**config.mk**
```make
export PLATFORM = ihp-sg13g2
export DESIGN_NAME = modmul_seq
export DESIGN_NICKNAME = d
export VERILOG_FILES = /design/src/rtl/modarith_pkg.sv /design/src/rtl/mod_add_step.sv /design/src/rtl/modmul_seq.sv
export SDC_FILE = /design/constraint.sdc
export NUM_CORES = 1
export LEC_CHECK = 0
export BUFFER_PORTS_ARGS = -buffer_cell sg13g2_buf_2
export CAP_MARGIN = 20
export CORE_UTILIZATION = 62
export DETAILED_ROUTE_END_ITERATION = 16
export GPL_TIMING_DRIVEN = 0
export PLACE_DENSITY = 0.83
export SYNTH_ARGS = -nofsm -noshare
export SYNTH_HDL_FRONTEND = slang
export SYNTH_HIERARCHICAL = 1
export SYNTH_SLANG_ARGS = --single-unit
```
**constraint.sdc**
```tcl
create_clock -name clk -period 5.6 [get_ports clk]
set_input_delay 0.84 -clock clk [delete_from_list [all_inputs] [get_ports clk]]
set_output_delay 0.84 -clock clk [all_outputs]
set_load 0.03 [all_outputs]
```
**src/rtl/modarith_pkg.sv**
```systemverilog
// Shared definitions for the modular-arithmetic blocks: FSM state type for
// the sequential multiplier and the bit-index width helper.
package modarith_pkg;

    typedef enum logic [1:0] {
        MODMUL_IDLE = 2'd0,
        MODMUL_RUN  = 2'd1,
        MODMUL_DONE = 2'd2
    } modmul_state_t;

    localparam int DEFAULT_DATA_WIDTH = 12;

    // Width of a bit index into a data word; at least one bit so that a
    // 1-bit datapath still has a legal index register.
    function automatic int idx_width(input int data_width);
        return (data_width > 1) ? $clog2(data_width) : 1;
    endfunction

    localparam int DEFAULT_IDX_W = idx_width(DEFAULT_DATA_WIDTH);

endpackage

```
**src/rtl/mod_add_step.sv**
```systemverilog
// Combinational modular addition: r = (x + y) mod q, valid for x, y < q.
// The sum is carried one bit wider than the operands so the compare against
// q never sees a truncated value.
module mod_add_step
    import modarith_pkg::*;
#(
    parameter int DATA_WIDTH = DEFAULT_DATA_WIDTH
) (
    input  logic [DATA_WIDTH-1:0] x_i,
    input  logic [DATA_WIDTH-1:0] y_i,
    input  logic [DATA_WIDTH-1:0] q_i,
    output logic [DATA_WIDTH-1:0] r_o
);

    logic [DATA_WIDTH:0] sum;
    logic [DATA_WIDTH:0] red;

    // Add, then subtract q once if the sum reached or passed it.
    always_comb begin
        sum = {1'b0, x_i} + {1'b0, y_i};
        red = sum;
        if (sum >= {1'b0, q_i}) begin
            red = sum - {1'b0, q_i};
        end
        r_o = red[DATA_WIDTH-1:0];
    end

endmodule

```
**src/rtl/modmul_seq.sv**
```systemverilog
// Iterative modular multiplier: out = (a * b) mod modulant, one multiplier
// bit per cycle, MSB first (double-and-add with conditional subtraction).
//
// Handshake: a transfer happens on a rising edge where valid and ready are
// both high. in_ready is high only in IDLE; out_valid is high only in DONE and
// out stays stable until out_ready is seen. Inputs are sampled only on the
// accept edge, so later changes to a, b or modulant have no effect.
//
// Optional build macro MODMUL_SKIP_LZ_EN: start from b's highest set bit so
// latency is msb(b)+1 cycles (1 for b=0). Without it, latency is DATA_WIDTH.
module modmul_seq
    import modarith_pkg::*;
#(
    parameter int DATA_WIDTH = DEFAULT_DATA_WIDTH
) (
    input  logic                  clk,
    input  logic                  rst_n,
    input  logic                  in_valid,
    output logic                  in_ready,
    input  logic [DATA_WIDTH-1:0] a,
    input  logic [DATA_WIDTH-1:0] b,
    input  logic [DATA_WIDTH-1:0] modulant,
    output logic                  out_valid,
    input  logic                  out_ready,
    output logic [DATA_WIDTH-1:0] out,
    output logic                  busy,
    output modmul_state_t         state_o
);

    localparam int IW = idx_width(DATA_WIDTH);

    modmul_state_t         state_q, state_d;
    logic [DATA_WIDTH-1:0] acc_q, acc_d;
    logic [DATA_WIDTH-1:0] a_q, a_d;
    logic [DATA_WIDTH-1:0] b_q, b_d;
    logic [DATA_WIDTH-1:0] q_q, q_d;
    logic [DATA_WIDTH-1:0] out_q, out_d;
    logic [IW-1:0]         idx_q, idx_d;

    logic [DATA_WIDTH-1:0] dbl;
    logic [DATA_WIDTH-1:0] dbl_add;
    logic [DATA_WIDTH-1:0] step;
    logic [IW-1:0]         start_idx;

`ifdef MODMUL_SKIP_LZ_EN
    // Position of the highest set bit; 0 when v is zero.
    function automatic logic [IW-1:0] msb_idx(input logic [DATA_WIDTH-1:0] v);
        logic [IW-1:0] r;
        r = '0;
        for (int i = 0; i < DATA_WIDTH; i++) begin
            if (v[i]) r = IW'(i);
        end
        return r;
    endfunction

    assign start_idx = msb_idx(b);
`else
    assign start_idx = IW'(DATA_WIDTH - 1);
`endif

    // d = 2*acc mod q
    mod_add_step #(.DATA_WIDTH(DATA_WIDTH)) u_double (
        .x_i (acc_q),
        .y_i (acc_q),
        .q_i (q_q),
        .r_o (dbl)
    );

    // s = d + a mod q (used only when the current multiplier bit is set)
    mod_add_step #(.DATA_WIDTH(DATA_WIDTH)) u_add (
        .x_i (dbl),
        .y_i (a_q),
        .q_i (q_q),
        .r_o (dbl_add)
    );

    assign step = b_q[idx_q] ? dbl_add : dbl;

    // State and datapath registers.
    always_ff @(posedge clk or negedge rst_n) begin
        if (!rst_n) begin
            state_q <= MODMUL_IDLE;
            acc_q   <= '0;
            a_q     <= '0;
            b_q     <= '0;
            q_q     <= '0;
            out_q   <= '0;
            idx_q   <= '0;
        end else begin
            state_q <= state_d;
            acc_q   <= acc_d;
            a_q     <= a_d;
            b_q     <= b_d;
            q_q     <= q_d;
            out_q   <= out_d;
            idx_q   <= idx_d;
        end
    end

    // Next-state and datapath control.
    always_comb begin
        state_d = state_q;
        acc_d   = acc_q;
        a_d     = a_q;
        b_d     = b_q;
        q_d     = q_q;
        out_d   = out_q;
        idx_d   = idx_q;
        unique case (state_q)
            MODMUL_IDLE: begin
                if (in_valid) begin
                    a_d     = a;
                    b_d     = b;
                    q_d     = modulant;
                    acc_d   = '0;
                    idx_d   = start_idx;
                    state_d = MODMUL_RUN;
                end
            end
            MODMUL_RUN: begin
                acc_d = step;
                if (idx_q == '0) begin
                    out_d   = step;
                    state_d = MODMUL_DONE;
                end else begin
                    idx_d = idx_q - 1'b1;
                end
            end
            MODMUL_DONE: begin
                if (out_ready) begin
                    state_d = MODMUL_IDLE;
                end
            end
            default: state_d = MODMUL_IDLE;
        endcase
    end

    assign in_ready  = (state_q == MODMUL_IDLE);
    assign out_valid = (state_q == MODMUL_DONE);
    assign busy      = (state_q == MODMUL_RUN) || (state_q == MODMUL_DONE);
    assign out       = out_q;
    assign state_o   = state_q;

endmodule

```
* After elaboration in Yosys (flattened, before gate mapping)
Cells that the tools add are included.
** Word-level totals
- Bits in registers :: 66
- Word-level logic and storage cells :: 44
- Input bits :: 40
** Cells by class
- Add/subtract/negate cells :: 5
- Order comparisons :: 3
- Reductions and logical operators :: 9
- Multiplexer cells :: 14
- Eq/ne operators :: 6
** Operators with widths (count)
- two-way mux 12 bit :: 4
- adder 12 x 12 -> 13 bit :: 2
- >= comparator 13 x 12 -> 1 bit :: 2
- case mux 12 bit (2 select lines) :: 1
- subtractor 12 bit :: 2
- two-way mux 4 bit :: 2
- case mux 4 bit (2 select lines) :: 1
- two-way mux 2 bit :: 3
- inequality test 2 bit, second input constant :: 3
- case mux 2 bit (3 select lines) :: 1
- AND reduction 2 bit :: 3
- AND reduction 3 bit :: 2
- < comparator 4 x 5 -> 1 bit, second input constant :: 1
- binary-select mux 1 bit (select 4 bit) :: 1
- logical NOT 4 bit :: 1
- subtractor 4 x 1 -> 4 bit, second input constant :: 1
- == test 2 x 1 -> 1 bit, second input constant :: 1
- == test 2 bit, second input constant :: 1
- logical NOT 2 bit :: 1
- inequality test 2 x 1 -> 1 bit, second input constant :: 1
- nonzero test 2 bit :: 1
- logical OR 1 bit :: 1
- two-way mux 1 bit :: 1

* Depth between registers and ports, before layout
Gate-level depths: netlist of the first run.
- Word-level depth :: 8
- Gate-level depth with buffers :: 32

* By module
The synthesis of the first run kept the hierarchy.
** By module, submodules not included
- mod_add_step :: instances 2, cells each 282, area each 2888.3 um^2, sequential area each 0.0 um^2
- modmul_seq :: instances 1, cells each 255, area each 5642.8 um^2, sequential area each 3233.3 um^2

* Worst setup path after synthesis of the first run
Ideal clock, no wire load.
- Kind :: register to register
- From :: register acc_q[1]
- To :: register out_q[4] (netlist: out[4])
- Setup slack :: 1199 ps
- Cell stages (with the launch flop) :: 30
- Path buffers :: 2
- Data arrival time :: 4278 ps
- Period minus slack after synthesis :: 4401 ps
- Cells stage by stage :: dfrbpq_1 -> xnor2_1 -> or3_1 -> nand4_1 -> o21ai_1 -> a21oi_1 -> or4_1 -> nand4_1 -> nand3_1 -> a221oi_1 -> or3_2 -> nand2_2 -> buf_8 -> o21ai_1 -> xnor2_1 -> or3_1 -> nand4_1 -> o21ai_1 -> a21oi_1 -> or4_1 -> nand4_1 -> nand3_1 -> a221oi_1 -> or3_2 -> nand2_2 -> buf_8 -> o21ai_1 -> nand2b_1 -> mux2_1 -> mux2_1
** Between the ends
- Word-level cells in the longest chain between the ends :: 7
- Elaborated cells between the ends (all ways) :: 9
** RTL lines
- start, declared :: RTL line modmul_seq.sv:33 : logic [DATA_WIDTH-1:0] acc_q, acc_d;
- start signal, assigned :: RTL line modmul_seq.sv:83 : acc_q <= '0;
- start signal, assigned :: RTL line modmul_seq.sv:91 : acc_q <= acc_d;
- adder 12 x 12 -> 13 bit * :: RTL line mod_add_step.sv:20 : sum = {1'b0, x_i} + {1'b0, y_i};
- subtractor 12 bit / >= comparator 13 x 12 -> 1 bit (equally long branches) :: RTL line mod_add_step.sv:23, mod_add_step.sv:22
- two-way mux 12 bit * :: RTL line mod_add_step.sv:22 : if (sum >= {1'b0, q_i}) begin
- via dbl[1] :: RTL line modmul_seq.sv:40 : logic [DATA_WIDTH-1:0] dbl;
- adder 12 x 12 -> 13 bit * :: RTL line mod_add_step.sv:20
- subtractor 12 bit / >= comparator 13 x 12 -> 1 bit (equally long branches) :: RTL line mod_add_step.sv:23, mod_add_step.sv:22
- two-way mux 12 bit * :: RTL line mod_add_step.sv:22
- via dbl_add[4] :: RTL line modmul_seq.sv:41 : logic [DATA_WIDTH-1:0] dbl_add;
- two-way mux 12 bit * :: RTL line modmul_seq.sv:77 : assign step = b_q[idx_q] ? dbl_add : dbl;
- end signal, assigned :: RTL line modmul_seq.sv:95 : out_q <= out_d;
- end, declared :: RTL line modmul_seq.sv:37 : logic [DATA_WIDTH-1:0] out_q, out_d;
Mark *: on every way through the listed nets, which the timed path passes. The rest lies on a longest branch.
A chain may end at the register's enable or synchronous reset.

* Final worst setup path of the first run
- From :: register acc_q[3]
- To :: register acc_q[3]
** Between the ends
- Word-level cells in the longest chain between the ends :: 8
- Elaborated cells between the ends (all ways) :: 10
** RTL lines
- adder 12 x 12 -> 13 bit * :: RTL line mod_add_step.sv:20
- >= comparator 13 x 12 -> 1 bit * :: RTL line mod_add_step.sv:22
- two-way mux 12 bit * :: RTL line mod_add_step.sv:22
- via dbl[2] :: RTL line modmul_seq.sv:40
- adder 12 x 12 -> 13 bit * :: RTL line mod_add_step.sv:20
- subtractor 12 bit / >= comparator 13 x 12 -> 1 bit (equally long branches) :: RTL line mod_add_step.sv:23, mod_add_step.sv:22
- two-way mux 12 bit * :: RTL line mod_add_step.sv:22
- via dbl_add[3] :: RTL line modmul_seq.sv:41
- two-way mux 12 bit * :: RTL line modmul_seq.sv:77
- case mux 12 bit (2 select lines) * :: RTL line modmul_seq.sv:109 : unique case (state_q)
Marks and branches as above.

==> flow_summary_export.csv, run 1 <==
group,metric,value,unit
layout,nFillCells,773,
layout,finalInstanceArea,13300,sq um
worst_hold_path,hold_depth,1,
placed_design,hpwl,20400,um
synth,ys_ff_latch,66,
worst_setup_path,max_stage_delay,0.22,ns
worst_setup_path,cp_common_cell,"buf_2",
floorplanning,dieArea,29100,sq um
cts,cts-root-buf,"buf_4",
route,routed_wirelength,26300,um
route,drtIter0Drc,721,
floorplanning,rows,35,
synth,synth_area_per_cell,13.9,sq um
route,route.detailed.drc,0,
cts,cts.sinks,66,
cts,hold_buffers,0,
cts,cts_tree,"built",
floorplanning,core_area,17900,sq um
timing,finalCritPeriodShare,95.1,%
cts,clk_path_buf_depth,2,
worst_setup_path,critPathCaptureType,"flip-flop",
global_route,grt_pass1_wl,40400,um
layout,area_growth,16.5,%
run_status,violations,"fanout limit",
cts,clk_pin_slew,0.04,ns
timing,fmax,188,MHz
cts,htreeDepth,4,
synth,synth_ff_type,"dfrbpq_1",
global_route,grt_use_total,12.0,%
synth,syn_inst,819,
worst_setup_path,critical_path_required,5.81,ns
synth,ys_seq_area_share,28.3,%
cts,insertion_delay,0.34,ns
layout,drive_gt1_share,13.1,%
timing,period_minus_slack,5.32,ns
synth,synthesis.area,11400,sq um
worst_setup_path,worstPathArrival,5.54,ns
synth,synth_cell_types,36,
route,ant_nets,0,
floorplanning,io_pins,57,
layout,multi_input_area,7630,sq um
timing,maxSlewViolCount,0,
synth,yosys_warnings,5,
timing,tightest_slew,0.352,ns
route,wl_per_cell,25.8,um
route,drt-pass1-iter-count,5,
floorplanning,tap-cell-count,0,
timing,hold_viol_final,0,
placed_design,port_buffers,56,
worst_hold_path,worstHoldPathType,"flip-flop to flip-flop",
worst_setup_path,cp-start-kind,"flip-flop",
run,maxCapViolations,0,
global_route,grt_max_degree,17,
global_route,grt_pass1_vias,6218,
route,wl_metal4,2570,um
floorplanning,dieHeight,171,um
timing,setup_viol,0,
worst_setup_path,reg2regPathDepth,42,
timing,fanout_violations,1,
route,metal3WireLength,10200,um
floorplanning,start_util,63.8,%
layout,nNetsFinal,1044,
cts,cts_made_buffers,17,
floorplanning,die_w,171,um
timing,skew,0.00852,ns
route,metal2Wirelength,13500,um
global_route,gr-total-overflow,0,
run_status,status,"finished with violations",
worst_setup_path,cp_slowest_cell,"dfrbpq_1",
route,detail_route.vias_per_cell,6.91,
worst_setup_path,path_class,"flip-flop to flip-flop",
layout,regArea,3240,sq um
placed_design,place.gp.congestion,0.515,
timing,slew_headroom,85.9,%
route,vias,7021,
placed_design,placed_area,12400,sq um
synth,syn-num-nets,859,
layout,n_antenna_cell,0,
worst_setup_path,critical_path.max_fanout,8,
global_route,antenna_found_initial,0,
layer usage:
metal   global-route usage [%]  vias up  part of all wire [%]
Metal1                       -     3385                     -
Metal4                   0.891        6                   9.8
Metal2                    32.6     3161                    51
Metal3                    16.5      469                    39
Metal5                       0        -                  0.12
cell usage in the layout, fill, tap and decap left out, drive strengths merged, types with 30 or more instances in the layout:
cell and n:
dfrbpq 66, nor2 45, inv 53, or2 30, xnor2 50, and2 33
mux2 66, a21oi 48, buf 217, nand3 72, nand2 61, o21ai 65
flip-flops by register name, summed over array words and instances, names as in the netlist:
register and cells:
state_o 2, acc_q 12, idx_q 4, b_q 12, q_q 12, out 12, a_q 12
worst paths after layout:
kind,slack [ns],from,to
min in group asynchronous,0.83,rst_n,q_q[1]
worst min-delay path,0.31,a_q[9],a_q[9]
worst min register to register,0.31,a_q[9],a_q[9]
max in group asynchronous,4.18,rst_n,out[5]
worst max register to register,0.28,acc_q[3],acc_q[3]
worst max-delay path,0.28,acc_q[3],acc_q[3]
stage by stage:
stage | hold WS, ns | std cells | setup slack (ns) | TNS (ns) | utilization, %
3_3_place_gp | 0.307 | 875 | 0.486 | 0 | 66.6
3_5_place_dp | 0.310 | 946 | -0.516 | -7.55 | 69.5
6_report | 0.314 | 1016 | 0.277 | 0 | 74.3
2_1_floorplan | 0.297 | 819 | 1.20 | 0 | -
4_1_cts | 0.319 | 989 | 0.0389 | 0 | 72.8
5_1_grt | 0.329 | 1016 | -0.0929 | -0.476 | 74.3
logic make-up after synthesis:
| family | synth area share, % |
|---|---|
| AO/OA/AOI/OAI | 13.8 |
| XOR/XNOR | 9.41 |
| buffers and inverters | 5.29 |
| flip-flops | 28.3 |
| multiplexers | 11.2 |
| AND/OR/NAND/NOR | 32.0 |
Yosys cell counts (13+ instances only):
library cell,n,area share (%)
nor3_1,26,2.1
or2_1,30,2.4
mux2_1,64,10
nand3_1,72,5.7
and2_1,33,2.6
xor2_1,24,3.1
and3_1,18,2.0
or3_1,13,1.4
nor2b_1,13,1.0
o21ai_1,65,5.2
a221oi_1,15,1.9
xnor2_1,50,6.4
nand4_1,28,2.7
dfrbpq_1,66,28
a21o_1,16,1.8
nand2_1,59,3.7
inv_1,39,1.9
buf_1,23,1.5
nor2_1,41,2.6
a21oi_1,48,3.8
repair_timing:
| item | in CTS | in global routing |
|---|---|---|
| gates resized for setup | 7 | 17 |
| pin swaps | 7 | 20 |
| setup buffers | 12 | 29 |
| endpoints found under the setup margin | 24 | 24 |
critical path: cells and delay by family (launching register included):
kind / cells / cell delay [ns]
and+or+nand+nor: 18 / 2.22
DFF: 1 / 0.22
AOI/OAI and AO/OA: 8 / 0.87
xor gates and xnor gates: 1 / 0.15
buffers and inverters: 15 / 1.75
final cells by class:
class	instances	share of cell area, %
multi-input combinational	680	57.3
buffer	34	2.95
clock buffer	17	2.95
inverter	39	1.60
timing repair buffer	166	10.3
sequential	66	24.3
clock inverter	14	0.573
Power of run 1 is left out: the tool's default activity adds up to more than one toggle a clock period on the data nets, which glitch-free logic cannot reach.
==> run 2: changes to the inputs <==
CELL_PAD_IN_SITES_DETAIL_PLACEMENT = 1   (was default)
CELL_PAD_IN_SITES_GLOBAL_PLACEMENT = 2   (was default)
CORE_UTILIZATION = 40   (was 62)
PLACE_DENSITY = default   (was 0.83)
PLACE_DENSITY_LB_ADDON = 0.1   (was default)
==> run 2 against run 1 <==
The run still ends with fanout limit unresolved. Maximum frequency grew 1.1%. Flip-flop and latch count unchanged. Design area up 3.5%. Worst hold slack better by 0.0023 ns. Clock skew rose by 0.0011 ns. Core utilization fell by 25 points. Via count is 4.7% lower. Cell count rose by 0.49%. Critical path type unchanged. Highest routed layer unchanged.
==> flow_summary_export.csv, run 2 (same netlist as run 1, synthesis figures left out) <==
group,metric,value,unit
cts,cts_tree,"built",
worst_setup_path,critical_path_required,5.78,ns
run_status,violations,"fanout limit",
route,routed_wirelength,30200,um
layout,drive_gt1_share,13.9,%
cts,hold_buffers,0,
cts,clk_pin_slew,0.03,ns
global_route,grt_pass1_wl,45800,um
timing,slew_headroom,85.6,%
worst_setup_path,cp-start-kind,"flip-flop",
cts,cts-root-buf,"buf_8",
route,wl_per_cell,29.6,um
worst_setup_path,cp_slowest_cell,"dfrbpq_1",
timing,setup_viol,0,
worst_setup_path,critical_path.max_fanout,8,
route,detail_route.vias_per_cell,6.55,
layout,regArea,3240,sq um
worst_hold_path,worstHoldPathType,"flip-flop to flip-flop",
floorplanning,dieArea,41600,sq um
global_route,gr-total-overflow,0,
layout,layout_common_cells,"buf_1 (117), nand3_1 (72), buf_2 (70), o21ai_1 (65)",
timing,period_minus_slack,5.26,ns
route,vias,6692,
global_route,grt_max_degree,17,
placed_design,place.gp.congestion,0.507,
timing,hold_viol_final,0,
worst_setup_path,critPathCaptureType,"flip-flop",
route,route.detailed.drc,0,
timing,skew,0.00964,ns
floorplanning,tap-cell-count,0,
floorplanning,dieHeight,204,um
cts,htreeDepth,4,
floorplanning,die_w,204,um
placed_design,hpwl,24400,um
layout,nFillCells,2022,
worst_setup_path,path_class,"flip-flop to flip-flop",
cts,insertion_delay,0.30,ns
worst_setup_path,max_stage_delay,0.27,ns
layout,area_growth,20.6,%
route,drtIter0Drc,352,
floorplanning,rows,44,
worst_setup_path,rrSetupSlack,0.34,ns
run,maxCapViolations,0,
cts,cts.sinks,66,
placed_design,port_buffers,56,
global_route,grt_pass1_vias,6659,
floorplanning,start_util,40.8,%
timing,hold_ws,0.316,ns
layout,n_antenna_cell,0,
cts,clk_path_buf_depth,2,
timing,maxSlewViolCount,0,
worst_setup_path,worstPathArrival,5.44,ns
layout,nNetsFinal,1049,
global_route,antenna_found_initial,0,
floorplanning,core_area,28000,sq um
placed_design,place_ws,-0.777,ns
route,drt-pass1-iter-count,5,
run_status,status,"finished with violations",
timing,finalCritPeriodShare,94.0,%
layout,layout_commonest_cell,"buf_1",
timing,tightest_slew,0.360,ns
route,ant_nets,0,
worst_setup_path,path_buf_inv,10,
global_route,grt_use_total,9.57,%
timing,setup_slack,0.336,ns
timing,fanout_violations,1,
cts,cts_made_buffers,17,
timing,fmax,190,MHz
worst_setup_path,crit_family,"simple AND/OR/NAND/NOR gates",
floorplanning,io_pins,57,
layout,multi_input_area,7660,sq um
-- run 2: cell types whose count changed in the layout (fill, tap and decap cells not counted), sizes merged --
cell | before | now
buf | 217 | 222
-- run 2: worst reg2reg max path: cells and delay by family (launching register included) --
kind / cells / stage delay, ns
and+or+nand+nor: 19 / 2.55
buffers and inverters: 10 / 1.13
AOI/OAI and AO/OA: 7 / 0.88
xor gates and xnor gates: 2 / 0.31
DFF: 1 / 0.27
-- run 2: timing repair --
action | CTS | global route
setup buffers | 21 | 25
cloned | 0 | 0
pin swaps | 15 | 26
endpoints found under the setup margin | 24 | 24
resized for setup | 11 | 26
-- run 2: final cells by class --
| class | instances | area share (%) |
|---|---|---|
| sequential | 66 | 23.5 |
| clock inverter | 14 | 0.553 |
| buffer | 34 | 2.85 |
| multi-input combinational | 680 | 55.6 |
| inverter | 39 | 1.54 |
| clock buffer | 17 | 5.44 |
| timing repair buffer | 171 | 10.5 |
-- run 2: path summary, 6_finish.rpt --
path                            end  cells after the start     start
setup / recovery           acc_q[3]                     38  acc_q[1]
hold / removal               b_q[6]                      1    b_q[6]
setup reg to reg           acc_q[3]                     38  acc_q[1]
hold reg to reg              b_q[6]                      1    b_q[6]
max in group asynchronous   a_q[10]                      5     rst_n
min in group asynchronous    a_q[4]                      3     rst_n
-- run 2: stage by stage --
stage	area, sq um	util (%)	cells	setup TNS, ns
after CTS	13500	48.1	998	0
after floorplan	11400	-	819	0
after global routing	13800	49.2	1021	-0.128
after global placement	11900	42.6	875	0
after detailed placement	12400	44.4	946	-13.89
final	13800	49.2	1021	0
-- run 2: layer usage --
layer	GRT usage [%]	wire length [um]
Metal2	25.5	17000
Metal3	13.7	12100
Metal4	0.418	1120
Metal5	0	45
Power of run 2 is left out for the same reason.
